### src/rtl/pmod_dac_pkg.sv
// Shared types and helpers for the multi-channel PMOD DAC driver.
package pmod_dac_pkg;

  typedef enum logic [2:0] {
    StIdle,
    StSetup,
    StShift,
    StHold,
    StGap,
    StLdac
  } dac_state_e;

  localparam logic LDAC_PULSED = 1'b0;
  localparam logic LDAC_HOLD   = 1'b1;

  // Channel-select width; a single channel still gets a 1-bit select.
  function automatic int unsigned ch_w(input int unsigned n);
    return (n <= 1) ? 1 : $clog2(n);
  endfunction

endpackage

### src/rtl/pmod_dac_sclk_gen.sv
// SCLK generator: half-period counter and registered sclk, with edge strobes
// that mark the clock edge on which sclk is about to rise or fall.
module pmod_dac_sclk_gen #(
  parameter int unsigned CLK_DIV = 2
) (
  input  logic S_AXI_ACLK,
  input  logic rst,
  input  logic i_en,
  input  logic i_clr,
  output logic o_sclk,
  output logic o_rise_tick,
  output logic o_fall_tick
);

  localparam int unsigned CW = $clog2(CLK_DIV) + 1;

  logic [CW-1:0] r_cnt;
  logic          r_sclk;
  logic          w_half_end;

  assign w_half_end  = i_en && (r_cnt == CW'(CLK_DIV - 1));
  assign o_rise_tick = w_half_end && !r_sclk;
  assign o_fall_tick = w_half_end && r_sclk;
  assign o_sclk      = r_sclk;

  // Clear wins over enable so the FSM can suppress the rise after the last bit.
  always_ff @(posedge S_AXI_ACLK or posedge rst) begin
    if (rst) begin
      r_cnt  <= '0;
      r_sclk <= 1'b0;
    end else if (i_clr) begin
      r_cnt  <= '0;
      r_sclk <= 1'b0;
    end else if (w_half_end) begin
      r_cnt  <= '0;
      r_sclk <= ~r_sclk;
    end else if (i_en) begin
      r_cnt <= r_cnt + 1'b1;
    end
  end

endmodule

### src/rtl/pmod_dac_multi_spi.sv
// Multi-channel PMOD DAC driver: per-channel shadow registers, one shared
// SCLK/CS_N/LDAC_N and a DIN lane per channel, all shifted in parallel.
module pmod_dac_multi_spi import pmod_dac_pkg::*; #(
  parameter int unsigned RESOLUTION = 16,
  parameter int unsigned NUM_CH     = 4,
  parameter int unsigned CLK_DIV    = 2,
  parameter int unsigned LDAC_W     = 2
) (
  input  logic                        S_AXI_ACLK,
  input  logic                        rst,
  input  logic [RESOLUTION-1:0]       din,
  input  logic [ch_w(NUM_CH)-1:0]     din_ch,
  input  logic                        load_din,
  input  logic                        start,
  input  logic                        ldac_mode,
  output logic                        busy,
  output logic                        done,
  output logic                        dac_cs_n,
  output logic                        dac_ldac_n,
  output logic                        dac_sclk,
  output logic [NUM_CH-1:0]           dac_din
);

  localparam int unsigned CH_W   = ch_w(NUM_CH);
  localparam int unsigned PH_MAX = (CLK_DIV > LDAC_W) ? CLK_DIV : LDAC_W;
  localparam int unsigned PH_W   = $clog2(PH_MAX) + 1;
  localparam int unsigned BC_W   = $clog2(RESOLUTION) + 1;

  dac_state_e      r_state;
  logic [PH_W-1:0] r_phase;
  logic [BC_W-1:0] r_bit_cnt;
  logic            r_mode;
  logic            r_cs_n;
  logic            r_ldac_n;
  logic            r_busy;
  logic            r_done;

  logic w_accept;
  logic w_advance;
  logic w_bits_done;
  logic w_sclk_en;
  logic w_sclk_clr;
  logic w_rise_tick;
  logic w_fall_tick;

  assign w_accept    = (r_state == StIdle) && start;
  assign w_advance   = (r_state == StShift) && w_fall_tick;
  assign w_bits_done = (r_bit_cnt == BC_W'(RESOLUTION));
  // SETUP doubles as the first low half-period of SCLK.
  assign w_sclk_en   = (r_state == StSetup) || (r_state == StShift);
  assign w_sclk_clr  = !w_sclk_en || ((r_state == StShift) && w_bits_done && w_rise_tick);

  pmod_dac_sclk_gen #(
    .CLK_DIV(CLK_DIV)
  ) u_sclk_gen (
    .S_AXI_ACLK (S_AXI_ACLK),
    .rst        (rst),
    .i_en       (w_sclk_en),
    .i_clr      (w_sclk_clr),
    .o_sclk     (dac_sclk),
    .o_rise_tick(w_rise_tick),
    .o_fall_tick(w_fall_tick)
  );

  for (genvar i = 0; i < NUM_CH; i++) begin : g_ch
    logic [RESOLUTION-1:0] r_shadow;
    logic [RESOLUTION-1:0] r_shift;
    logic [RESOLUTION-1:0] w_snap;
    logic                  w_wr;

    // Out-of-range channel selects match no lane and are dropped.
    assign w_wr   = load_din && (din_ch == CH_W'(i));
    assign w_snap = w_wr ? din : r_shadow;

    always_ff @(posedge S_AXI_ACLK or posedge rst) begin
      if (rst) begin
        r_shadow <= '0;
      end else if (w_wr) begin
        r_shadow <= din;
      end
    end

    always_ff @(posedge S_AXI_ACLK or posedge rst) begin
      if (rst) begin
        r_shift <= '0;
      end else if (w_accept) begin
        r_shift <= w_snap;
      end else if (w_advance) begin
        r_shift <= r_shift << 1;
      end
    end

    assign dac_din[i] = r_shift[RESOLUTION-1];
  end

  always_ff @(posedge S_AXI_ACLK or posedge rst) begin
    if (rst) begin
      r_state   <= StIdle;
      r_phase   <= '0;
      r_bit_cnt <= '0;
      r_mode    <= LDAC_PULSED;
      r_cs_n    <= 1'b1;
      r_ldac_n  <= 1'b1;
      r_busy    <= 1'b0;
      r_done    <= 1'b0;
    end else begin
      r_done <= 1'b0;
      unique case (r_state)
        StIdle: begin
          if (start) begin
            r_state   <= StSetup;
            r_mode    <= ldac_mode;
            r_cs_n    <= 1'b0;
            r_busy    <= 1'b1;
            r_bit_cnt <= '0;
            r_phase   <= '0;
          end
        end
        StSetup: begin
          if (w_rise_tick) begin
            r_state <= StShift;
          end
        end
        StShift: begin
          if (w_fall_tick) begin
            r_bit_cnt <= r_bit_cnt + 1'b1;
          end
          if (w_rise_tick && w_bits_done) begin
            r_state <= StHold;
            r_phase <= '0;
            if (r_mode == LDAC_HOLD) begin
              r_ldac_n <= 1'b0;
            end
          end
        end
        StHold: begin
          if (r_phase == PH_W'(CLK_DIV - 1)) begin
            r_phase <= '0;
            r_cs_n  <= 1'b1;
            r_state <= (r_mode == LDAC_HOLD) ? StLdac : StGap;
          end else begin
            r_phase <= r_phase + 1'b1;
          end
        end
        StGap: begin
          if (r_phase == PH_W'(CLK_DIV - 1)) begin
            r_phase  <= '0;
            r_ldac_n <= 1'b0;
            r_state  <= StLdac;
          end else begin
            r_phase <= r_phase + 1'b1;
          end
        end
        StLdac: begin
          if (r_phase == PH_W'(LDAC_W - 1)) begin
            r_phase  <= '0;
            r_ldac_n <= 1'b1;
            r_busy   <= 1'b0;
            r_done   <= 1'b1;
            r_state  <= StIdle;
          end else begin
            r_phase <= r_phase + 1'b1;
          end
        end
        default: r_state <= StIdle;
      endcase
    end
  end

  assign busy       = r_busy;
  assign done       = r_done;
  assign dac_cs_n   = r_cs_n;
  assign dac_ldac_n = r_ldac_n;

endmodule
### config.mk
export PLATFORM = ihp-sg13g2
export DESIGN_NAME = pmod_dac_multi_spi
export DESIGN_NICKNAME = d
export VERILOG_FILES = /design/src/rtl/pmod_dac_pkg.sv /design/src/rtl/pmod_dac_sclk_gen.sv /design/src/rtl/pmod_dac_multi_spi.sv
export SDC_FILE = /design/constraint.sdc
export NUM_CORES = 1
export LEC_CHECK = 0
export BUFFER_PORTS_ARGS = -buffer_cell sg13g2_buf_2
export CAP_MARGIN = 20
export CELL_PAD_IN_SITES_DETAIL_PLACEMENT = 0
export CELL_PAD_IN_SITES_GLOBAL_PLACEMENT = 1
export CORE_MARGIN = 20
export CORE_UTILIZATION = 50
export DETAILED_ROUTE_END_ITERATION = 8
export GPL_ROUTABILITY_DRIVEN = 0
export GPL_TIMING_DRIVEN = 1
export PLACE_DENSITY = 0.9
export SLEW_MARGIN = 20
export SYNTH_ARGS = -nofsm -noshare
export SYNTH_HDL_FRONTEND = slang
export SYNTH_SLANG_ARGS = --single-unit
### constraint.sdc
create_clock -name S_AXI_ACLK -period 6.82 [get_ports S_AXI_ACLK]
set_clock_uncertainty 0.15 [all_clocks]
set_input_delay 1.364 -clock S_AXI_ACLK [delete_from_list [all_inputs] [get_ports S_AXI_ACLK]]
set_output_delay 1.364 -clock S_AXI_ACLK [all_outputs]
set_load 0.01 [all_outputs]
# Yosys cells after proc, flatten, opt, wreduce, memory -nomap -nowiden
# Index checks and enable logic that the tools add are counted.
# classes
eq_ne,19
reduce_logical,34
muxes,43
n_addsub,3
bitwise,1
# ops
cell,n
$mux 16,12
$mux 3,6
$pmux 3 s6,1
$ne 2x2->1 const B,7
$logic_and 1x1->1,12
$mux 2,6
$reduce_and 3->1,4
$mux 1,11
$mux 5,2
$pmux 5 s2,1
$reduce_bool 2->1,5
$reduce_bool 3->1,3
$eq 2x1->1 const B,3
$eq 3x2->1 const B,2
$eq 3x3->1 const B,2
$pmux 2 s3,1
$reduce_and 6->1,1
$add 5x1->5 const B,1
$eq 5x5->1 const B,1
$reduce_and 5->1,1
$add 2x1->2 const B,2
$eq 2x2->1 const B,2
$pmux 1 s2,2
$eq 3x1->1 const B,1
other kinds (9),11
# word_totals
inputBits,23
regBits,146
wordCells,118
out_inout_bits,9

# Logic depth before layout (Yosys ltp)
# Gate-level depths: netlist (run 1).
# depth
ltp_word,7
mapped_depth,7
ltp_nobuf,4

# Cells and area by module
# Synthesis (run 1) repeated with hierarchy kept, for this count alone.
# hier_totals
cells_unflattened,467
hier_area_um2,11940.4
# by_module_without_submodules
module,seq_area_each_um2,cells_each,n_inst,area_per_inst_um2
pmod_dac_multi_spi,7005.4,452,1,11681.0
pmod_dac_sclk_gen,147.0,15,1,259.5

# Worst setup path after synthesis (run 1)
# No wires, ideal clock.
# synth_timing
kind,input to register
startpoint,input port load_din
endpoint,register g_ch[0].r_shift[0]
required_ps,6551
setup_ps,119
path_stages,6
setup_slack_ps,4489
arrival_time_ps,2062
path_buffers,2
path_cell_list,inv_1 nor3_1 buf_2 buf_2 mux2_1 a21o_1
# synth_via
elab_chain_len,3
# synth_rtl
item,line_no,source
from (decl),pmod_dac_multi_spi.sv:13,"input logic load_din,"
$logic_and 1x1->1,pmod_dac_multi_spi.sv:72,assign w_wr = load_din && (din_ch == CH_W'(i));
$mux 16,--,
named net g_ch[0].w_snap[0],pmod_dac_multi_spi.sv:68,logic [RESOLUTION-1:0] w_snap;
$mux 16,pmod_dac_multi_spi.sv:86,end else if (w_accept) begin
to (signal assigned),pmod_dac_multi_spi.sv:87,r_shift <= w_snap;
to (signal assigned),pmod_dac_multi_spi.sv:89,r_shift <= r_shift << 1;
to (decl),pmod_dac_multi_spi.sv:67,logic [RESOLUTION-1:0] r_shift;
# The timed path passes the listed nets, and every way through them passes these cells.
# A chain may end at the register's enable or synchronous reset.

# Final worst setup path (run 1)
# layout_timing
startpoint,input port start
endpoint,register g_ch[1].r_shift[6]
# layout_via
elab_chain_len,2
word_cells_on_any_way,3
cone_classes,1 x mux; 2 x reduce/logical
# layout_rtl
item,line_no,source
from (decl),pmod_dac_multi_spi.sv:14,"input logic start,"
$logic_and 1x1->1 *,pmod_dac_multi_spi.sv:46,assign w_accept = (r_state == StIdle) && start;
$mux 16 or $reduce_bool 2->1 (tied branches),--,
to (signal assigned),pmod_dac_multi_spi.sv:87,
to (signal assigned),pmod_dac_multi_spi.sv:89,
to (decl),pmod_dac_multi_spi.sv:67,
# Every way passes the cells marked *; elsewhere a longest branch is shown, timed or not.

==> results.py, run 1 <==
metrics = {
    "clocking": {
        "cts_buffer_depth": 3,
        "clock_latency_ns": 0.37,
        "numCtsBuffers": 49,
        "cts_resized": 0,
        "hold_buffers": 0,
        "htree_levels": 5,
        "cts_setup_buffers": 0,
        "clock_sinks": 146,
        "clk_pin_slew_ns": 0.03,
        "cts_tree": "built",
        "clock-root-buffer": "buf_8",
    },
    "yosys": {
        "ys_ff_latch": 146,
        "synth.most_common_cell": "dfrbpq_1",
        "yosysSeqAreaShare": 0.601,
        "yosys-top-cells-count": "dfrbpq_1 (146), nand2_1 (105), mux2_1 (94), nand3_1 (94), buf_1 (19)",
        "synth_fp_nets": 601,
        "syn_inst": 578,
        "synth_top_area_share": 0.601,
        "syn_area_um2": 11900,
        "synth_area_leaders": "dfrbpq_1 (60%), mux2_1 (14%), nand3_1 (7.2%), nand2_1 (6.4%), buf_8 (1.6%)",
        "synth_cell_types": 33,
        "synth_area_leader_cell": "dfrbpq_1",
        "syn_area_per_cell_um2": 20.6,
        "yosys_warnings": 1,
        "synthFlopType": "dfrbpq_1",
    },
    "die": {
        "rows": 40,
        "dieArea_um2": 37800,
        "ioPinCount": 32,
        "n_tap_cell": 0,
        "start_util": 0.511,
        "coreArea_um2": 23300,
        "dieWidth_um": 194,
        "die_height_um": 194,
    },
    "sta": {
        "worst_slew_pin_slew_ns": 0.322,
        "fin_crit_sh": 0.386,
        "finalSetupTns_ns": 0,
        "drv_fanout": 1,
        "hold_violations": 0,
        "setup_violations": 0,
        "timing.hold.ws_ns": 0.120,
        "fmax_ghz": 0.380,
        "finalMaxSlewViolations": 0,
        "maxSlewHeadroom": 0.872,
        "rsz0062_at_grt": "no",
        "fin_crit_ns": 2.63,
    },
    "finish": {
        "area_delta_synth_final_pct": 15.5,
        "fin_util": 0.590,
        "drive_gt1_frac": 0.122,
        "n_antenna_cell": 0,
        "nets": 708,
    },
    "worst_setup_path": {
        "cp.required_ns": 6.90,
        "cp_max_fo": 8,
        "cpMostUsedCell": "buf_1",
        "critPathKind": "input pin to flop",
        "crit_buf_inv": 5,
        "critPathLaunchType": "input pin",
        "cp.arrival_ns": 2.72,
        "path_delay_family": "buffers and inverters",
        "cp-end-kind": "flop",
        "crit_chain": "buf_2, nor2b_2, nand2_1, buf_1, buf_1, buf_1, buf_1, nand3_1, nand3_1",
        "crit_slowest_cell": "nand2_1",
        "cpPeakStageDelay_ns": 0.24,
    },
    "pwr": {
        "ir_worst_vdd_mv": 3.65,
        "internal-power_mw": 2.43,
        "powerDensity_nw_per_um2": 223,
        "power_leakage_nw": 707,
        "clkPwrFrac": 0.328,
        "seqPwrFrac": 0.523,
        "netSwitchingPower_uw": 633,
        "p_sw_frac": 0.206,
        "combPwrFrac": 0.149,
    },
    "drt": {
        "via_per_inst": 6.59,
        "wl_um": 20600,
        "drt-initial-drc-count": 207,
        "ant_nets": 0,
        "vias": 4591,
        "drc": 0,
        "first_pass_iters": 4,
        "post_drt_wl_per_cell_um": 29.6,
    },
    "status": {
        "violations": "fanout limit",
        "outcome": "finished, violations left",
    },
    "min_path": {
        "hold_class": "flop to flop",
    },
    "placement": {
        "hpwl_um": 14600,
        "numPortBuffers": 31,
    },
    "global_route": {
        "grt_start_max_net_pins": 17,
        "grt.total_usage": 0.0778,
        "grt-ovfl-total": 0,
        "grt_pass1_vias": 4994,
        "grt_pass1_wl_um": 33500,
        "antenna_found_initial": 0,
    },
    "flow_run": {
        "cap_violations": 0,
    },
}
-- layout by cell type (no fill, tap or decap), drive strengths merged, types with 4 or more instances in the layout --
cell and n:
buf 151, dfrbpq 146, nand2 105, nand3 94
mux2 94, inv 27, o21ai 13, a21oi 11
nor2 10, nor2b 7, nor3 6, nor4 4
a221oi 4
-- layer usage --
metal   wire (um)  share of wire  vias up  global-route usage
Metal4        623          0.030        5            0.000836
Metal2      11100           0.54     2147               0.201
Metal5         58         0.0028        -                   0
Metal1          -              -     2329                   -
Metal3       8840           0.43      110               0.119
-- final cells by class --
class / instances / area [um^2]
multi-input combinational: 373 / 4150
clock inverter: 14 / 76.2
sequential: 146 / 7150
fill: 1127 / 9550
clock buffer: 49 / 1500
inverter: 13 / 70.8
timing repair buffer: 102 / 797
-- per-stage QoR --
stage | instance area [um^2] | power, mW | setup slack [ns] | std cells
6_report | 13700 | 3.07 | 4.19 | 697
5_1_grt | 13700 | 3.19 | 4.10 | 697
4_1_cts | 13700 | 3.08 | 4.21 | 697
3_5_place_dp | 12200 | 2.06 | 3.87 | 634
3_3_place_gp | 12200 | 2.03 | 3.97 | 634
2_1_floorplan | 11900 | 1.96 | 2.61 | 578
-- tightest hold or removal path: stages (launching register included) --
cell	delay (ns)
dfrbpq_1	0.17
inv_1	0.03
a221oi_1	0.03
-- state kept, by name, summed over array words and instances, names as in the netlist --
register / flops
dac_cs_n: 1
busy: 1
u_sclk_gen.o_sclk: 1
g_ch.r_shadow: 64
dac_ldac_n: 1
g_ch.r_shift: 64
r_state: 3
u_sclk_gen.r_cnt: 2
r_mode: 1
done: 1
r_bit_cnt: 5
r_phase: 2
-- power groups by stage --
stage / registers [mW] / clock network, mW / logic (mW)
after detailed placement: 1.61 / 0 / 0.449
final: 1.60 / 1.01 / 0.455
after floorplan: 1.58 / 0 / 0.375
after global placement: 1.60 / 0 / 0.427
after global routing: 1.62 / 1.05 / 0.512
after CTS: 1.61 / 1.01 / 0.457
-- final timing paths --
path,startpoint,to,slack [ns],cells after the start
min in group asynchronous,rst,g_ch[2].r_shadow[0]$_DFF_PP0_,1.36,3
max in group asynchronous,rst,g_ch[2].r_shift[4]$_DFFE_PP0P_,4.40,6
max,start,g_ch[1].r_shift[6]$_DFFE_PP0P_,4.19,9
min,r_phase[1]$_DFFE_PP0P_,r_phase[1]$_DFFE_PP0P_,0.12,2
max reg2reg,u_sclk_gen.r_cnt[0]$_DFF_PP0_,g_ch[2].r_shift[8]$_DFFE_PP0P_,4.84,9
min reg2reg,r_phase[1]$_DFFE_PP0P_,r_phase[1]$_DFFE_PP0P_,0.12,2
-- logic make-up (layout without fill, tap and decap cells) --
logic type | after synthesis | in the layout | share of synthesized area
buffers and inverters | 59 | 178 | 0.0509
AO/OA/AOI/OAI | 30 | 30 | 0.0251
AND/OR/NAND/NOR | 245 | 245 | 0.175
XOR/XNOR | 4 | 4 | 0.00488
flip-flops | 146 | 146 | 0.601
multiplexers | 94 | 94 | 0.143
Power figures use the tool's default switching activity.
==> inputs of run 2 (changes only) <==
Clock period 6.82 ns to 2.7 ns, I/O delays scaled along.
==> run 2 against run 1 <==
Against the previous run:
- the flow still finishes with violations (fanout limit)
- critical path depth down 2
- routed wire length down 0.59%
- worst hold slack better by 0.0023 ns
- core utilization up 0.10 points
- sequential power rose to 2.5 times the previous value
- critical endpoint is now g_ch[0].r_shift[0]$_DFFE_PP0P_
==> results.py, run 2 (same netlist as run 1, synthesis figures left out) <==
metrics = {
    "finish": {
        "layout_common_cells": "dfrbpq_1 (146), nand2_1 (105), nand3_1 (94), mux2_1 (94), buf_1 (65)",
        "nets": 708,
        "final_cell_count_no_fill": 697,
        "area_delta_synth_final_pct": 15.7,
        "design_area_um2": 13800,
        "n_antenna_cell": 0,
        "reg.largest.list": "g_ch.r_shadow: 64 flops, g_ch.r_shift: 64 flops, r_bit_cnt: 5 flops",
        "final_common_cell": "dfrbpq_1",
        "drive_gt1_frac": 0.132,
    },
    "drt": {
        "metal3WireLength_um": 8990,
        "post_drt_wl_per_cell_um": 29.4,
        "top_layer_used": "Metal4",
        "ant_nets": 0,
        "wl_um": 20500,
        "vias": 4598,
        "wl_metal2_um": 11100,
        "drt-initial-drc-count": 178,
        "metal4WireLength_um": 406,
        "first_pass_iters": 4,
        "drc": 0,
        "via_per_inst": 6.60,
    },
    "clocking": {
        "cts_setup_buffers": 0,
        "cts_buffer_depth": 3,
        "clk_pin_slew_ns": 0.03,
        "clock-root-buffer": "buf_8",
        "clock_sinks": 146,
        "cts_tree": "built",
        "hold_buffers": 0,
        "numCtsBuffers": 49,
        "htree_levels": 5,
        "cts_resized": 0,
        "clock_latency_ns": 0.37,
    },
    "sta": {
        "maxSlewHeadroom": 0.808,
        "hold_violations": 0,
        "rsz0062_at_grt": "no",
        "fin_crit_ns": 1.81,
        "finalMaxSlewViolations": 0,
        "timing.hold.ws_ns": 0.122,
        "finalSetupTns_ns": 0,
        "drv_fanout": 1,
        "worst_slew_pin_slew_ns": 0.480,
        "fin_crit_sh": 0.672,
        "setup_violations": 0,
        "fmax_ghz": 0.551,
    },
    "placement": {
        "placed_cell_area_um2": 12200,
        "hpwl_um": 14300,
        "place_inst": 634,
        "numPortBuffers": 31,
    },
    "worst_setup_path": {
        "critPathLaunchType": "flop",
        "cp.required_ns": 2.80,
        "cp_max_fo": 8,
        "cp-end-kind": "flop",
        "critPathKind": "flop to flop",
        "cp.arrival_ns": 1.91,
    },
    "status": {
        "violations": "fanout limit",
        "outcome": "finished, violations left",
    },
    "die": {
        "die_height_um": 194,
        "dieArea_um2": 37800,
        "coreArea_um2": 23300,
        "ioPinCount": 32,
        "rows": 40,
        "start_util": 0.511,
        "dieWidth_um": 194,
        "n_tap_cell": 0,
    },
    "global_route": {
        "grt_pass1_vias": 4977,
        "grt_start_max_net_pins": 17,
        "grt-ovfl-total": 0,
        "antenna_found_initial": 0,
        "grt.total_usage": 0.0763,
        "grt_pass1_wl_um": 33100,
    },
    "flow_run": {
        "cap_violations": 0,
    },
    "pwr": {
        "p_sw_frac": 0.207,
        "powerDensity_nw_per_um2": 564,
        "clkPwrFrac": 0.329,
        "netSwitchingPower_mw": 1.61,
        "power_leakage_nw": 708,
        "seqPwrFrac": 0.524,
        "p_total_mw": 7.76,
        "internal-power_mw": 6.15,
        "ir_worst_vdd_mv": 4.76,
        "combPwrFrac": 0.148,
    },
    "min_path": {
        "hold_class": "flop to flop",
    },
}
run 2: per-layer routing:
metal / up-vias / GRT usage
Metal4: 0 / 0.000955
Metal1: 2332 / -
Metal5: - / 0
Metal2: 2184 / 0.195
Metal3: 82 / 0.118
run 2: worst max-delay path, stage by stage, from the launching register on:
cell and delay, ns:
dfrbpq_1 0.21, buf_1 0.14, nor2_2 0.12, nand4_1 0.44, buf_1 0.24, buf_1 0.17
and3_1 0.12, a21o_1 0.10
run 2: metrics by stage:
| step | worst slack, ns | utilization |
|---|---|---|
| 2_1_floorplan | 0.531 | - |
| 3_3_place_gp | 0.827 | 0.523 |
| 3_5_place_dp | 0.776 | 0.523 |
| 4_1_cts | 0.886 | 0.591 |
| 5_1_grt | 0.745 | 0.591 |
| 6_report | 0.887 | 0.591 |
run 2: path summary, 6_finish.rpt:
kind	from	end	slack [ns]	depth (start not counted)
worst max-delay path	r_state[0]$_DFFE_PP0P_	g_ch[0].r_shift[0]$_DFFE_PP0P_	0.89	7
worst min register to register	r_phase[1]$_DFFE_PP0P_	r_phase[1]$_DFFE_PP0P_	0.12	2
worst max register to register	r_state[0]$_DFFE_PP0P_	g_ch[0].r_shift[0]$_DFFE_PP0P_	0.89	7
max in group asynchronous	rst	g_ch[0].r_shift[6]$_DFFE_PP0P_	1.38	5
worst min-delay path	r_phase[1]$_DFFE_PP0P_	r_phase[1]$_DFFE_PP0P_	0.12	2
min in group asynchronous	rst	g_ch[3].r_shift[11]$_DFFE_PP0P_	0.27	2
run 2: cell type report:
cell class                 count  area [um^2]
fill                        1119         9530
sequential                   146         7150
multi-input combinational    373         4150
clock buffer                  49         1500
timing repair buffer         102          818
clock inverter                14         76.2
inverter                      13         72.6
run 2: power groups by stage:
stage / Sequential (mW) / Clock, mW / Combinational, mW
after detailed placement: 4.08 / 0 / 1.13
final: 4.06 / 2.55 / 1.14
after global routing: 4.11 / 2.66 / 1.28
after floorplan: 3.98 / 0 / 0.947
after global placement: 4.06 / 0 / 1.08
after CTS: 4.06 / 2.56 / 1.14
==> inputs of run 3 (changes only) <==
Settings changed: ABC_AREA from default to 1, CORE_UTILIZATION 50 to 44, PLACE_DENSITY 0.9 to 0.87.
Clock period 2.7 ns to 1.5 ns, I/O delays scaled along.
==> run 3 against run 2 <==
Against the previous run:
- the run still ends with fanout limit unresolved
- non-clock buffer count increased by 39
- register-to-register slack got worse by 0.79 ns
- sequential power up 80%
- fmax increased by 29%
- combinational power increased by 100%
- worst setup slack worse by 0.79 ns
- sequential share of layout area fell by 1.5 points
- worst hold slack worse by 0.068 ns
- total power grew 83%
- first-iteration DRC count rose by 35%
- synthesized cell count up 22%
- die area is 10% higher
==> results.py, run 3 <==
metrics = {
    "sta": {
        "setup_violations": 0,
        "timing.hold.ws_ns": 0.0546,
        "hold_violations": 0,
        "maxSlewHeadroom": 0.904,
        "fin_crit_sh": 0.938,
        "worst_slew_pin_slew_ns": 0.241,
        "fmax_ghz": 0.711,
        "fin_crit_ns": 1.41,
        "finalMaxSlewViolations": 0,
        "finalSetupTns_ns": 0,
        "drv_fanout": 1,
    },
    "die": {
        "rows": 42,
        "start_util": 0.456,
        "ioPinCount": 32,
        "coreArea_um2": 26000,
        "die_height_um": 204,
        "n_tap_cell": 0,
        "dieWidth_um": 204,
        "dieArea_um2": 41700,
    },
    "drt": {
        "wl_um": 22500,
        "drc": 0,
        "drt-initial-drc-count": 241,
        "vias": 5361,
        "ant_nets": 0,
        "first_pass_iters": 4,
        "post_drt_wl_per_cell_um": 26.2,
        "via_per_inst": 6.24,
    },
    "status": {
        "violations": "fanout limit",
        "outcome": "finished, violations left",
    },
    "worst_setup_path": {
        "critPathLaunchType": "flop",
        "crit_slowest_cell": "dfrbpq_1",
        "crit_buf_inv": 5,
        "rr_worst_depth": 9,
        "r2r-end": "g_ch[1].r_shift[9]$_DFFE_PP0P_",
        "cp.arrival_ns": 1.50,
        "crit_chain": "inv_4, nor3_2, inv_2, nor3_2, buf_8, buf_4, buf_1, a21oi_1, o21ai_1",
        "rrSetupSlack_ns": 0.09,
        "path_delay_family": "buffers and inverters",
        "cp-end-kind": "flop",
        "cpMostUsedCell": "nor3_2",
        "worst-path-stages": 9,
        "reg2reg_from": "r_state[1]$_DFFE_PP0P_",
        "cp.required_ns": 1.59,
        "critPathKind": "flop to flop",
        "cp_max_fo": 8,
        "cpPeakStageDelay_ns": 0.23,
    },
    "clocking": {
        "numCtsBuffers": 49,
        "clock_sinks": 146,
        "clock_latency_ns": 0.37,
        "cts_tree": "built",
        "clock-root-buffer": "buf_8",
        "htree_levels": 5,
        "clk_pin_slew_ns": 0.02,
        "cts_buffer_depth": 3,
    },
    "global_route": {
        "grt_pass1_vias": 5475,
        "grt.total_usage": 0.0739,
        "grt_start_max_net_pins": 17,
        "grt_pass1_wl_um": 36100,
        "grt-ovfl-total": 0,
        "antenna_found_initial": 0,
    },
    "finish": {
        "area_delta_synth_final_pct": 19.5,
        "layout_common_cells": "nand2_1 (165), dfrbpq_1 (146), o21ai_1 (111)",
        "reg.largest.list": "g_ch.r_shadow: 64 flops, g_ch.r_shift: 64 flops, r_bit_cnt: 5 flops",
        "design_area_um2": 14200,
        "final_common_cell": "nand2_1",
        "nets": 870,
        "fin_util": 0.545,
        "drive_gt1_frac": 0.143,
        "n_antenna_cell": 0,
    },
    "min_path": {
        "hold-path-cell-count": 3,
        "min_from": "din[12]",
        "hold_class": "input pin to flop",
        "hold_end": "g_ch[1].r_shadow[12]$_DFF_PP0_",
    },
    "yosys": {
        "yosys-top-cells-count": "nand2_1 (166), dfrbpq_1 (146), o21ai_1 (111)",
        "yosysSeqAreaShare": 0.603,
        "synth_area_leaders": "dfrbpq_1 (60%), nand2_1 (10%), o21ai_1 (8.5%), nor2_1 (4.1%), nand3_1 (3.7%)",
        "synth_area_leader_cell": "dfrbpq_1",
        "syn_inst": 704,
        "synth_top_area_share": 0.603,
        "synth_fp_nets": 727,
        "ys_ff_latch": 146,
        "syn_area_per_cell_um2": 16.8,
        "synthFlopType": "dfrbpq_1",
        "synth.most_common_cell": "nand2_1",
        "synth_cell_types": 23,
        "yosys_warnings": 1,
        "syn_area_um2": 11900,
    },
    "placement": {
        "placed_cell_area_um2": 12500,
        "hpwl_um": 16500,
        "numPortBuffers": 31,
    },
    "pwr": {
        "powerDensity_nw_per_um2": 1000,
        "ir_worst_vdd_mv": 11.6,
        "power_leakage_nw": 846,
        "p_total_mw": 14.2,
    },
    "flow_run": {
        "cap_violations": 0,
    },
}
==> run 3: cell count changes after synthesis, sizes merged, moves of 5 or more <==
| cell | delta |
|---|---|
| a21oi | +30 |
| inv | +29 |
| mux2 | -93 |
| nand2 | +63 |
| nand2b | +5 |
| nand3 | -46 |
| nor2 | +58 |
| nor3 | +8 |
| o21ai | +98 |
==> run 3: cell families (layout without fill, tap and decap cells) <==
family                 count (synthesis)  after routing  synth area share
AND/OR/NAND/NOR                      311            311             0.205
XOR/XNOR                               1              1           0.00122
flip-flops                           146            146             0.603
AO/OA/AOI/OAI                        154            154             0.118
multiplexers                           1              1           0.00153
buffers and inverters                 91            246            0.0710
==> run 3: metal layers <==
layer	wire length [um]	global-route usage	up-vias
Metal4	725	0.000211	4
Metal2	12400	0.197	2497
Metal5	30	0	-
Metal1	-	-	2723
Metal3	9350	0.109	137
==> run 3: metrics by stage <==
stage               worst slack (ns)  instances
floorplan                      0.206        704
global placement              0.0949        792
detailed placement            0.0478        792
CTS                           0.0365        856
global route                -0.00474        859
finish                        0.0929        859
==> run 3: worst min-delay path: cells and delay by family <==
family / cells / cell delay, ns
AOI/OAI and AO/OA: 1 / 0.10
buffers and inverters: 2 / 0.14
==> run 3: worst max path at each step <==
stage	slack, ns	to	start
after CTS	0.04	g_ch[3].r_shift[5]$_DFFE_PP0P_	r_state[2]$_DFFE_PP0P_
after detailed placement	0.05	g_ch[1].r_shift[5]$_DFFE_PP0P_	load_din
after global placement	0.09	g_ch[2].r_shift[9]$_DFFE_PP0P_	start
after floorplan	0.21	busy$_DFFE_PP0P_	rst
after global routing	-0.005	g_ch[2].r_shift[11]$_DFFE_PP0P_	r_state[1]$_DFFE_PP0P_
final	0.09	g_ch[1].r_shift[9]$_DFFE_PP0P_	r_state[1]$_DFFE_PP0P_
==> run 3: where the power goes <==
group / internal, mW / total (mW) / switching [mW]
registers: 6.91 / 7.29 / 0.381
logic: 0.908 / 2.31 / 1.40
clock network: 3.19 / 4.57 / 1.39
total: 11.0 / 14.2 / 3.16
==> run 3: cell type report <==
| type | instances | area (um^2) |
|---|---|---|
| Sequential cell | 146 | 7150 |
| Fill cell | 1380 | 11800 |
| Clock buffer | 49 | 1500 |
| Inverter | 42 | 252 |
| Timing Repair Buffer | 141 | 1320 |
| Multi-Input combinational cell | 467 | 3860 |
| Clock inverter | 14 | 76.2 |
==> run 3: what timing repair did <==
action / CTS / global route
resized for setup: 0 / 8
endpoints found under the setup margin: 0 / 22
endpoints found under the hold margin: 1 / 0
hold buffers: 1 / 0
setup buffers: 0 / 3
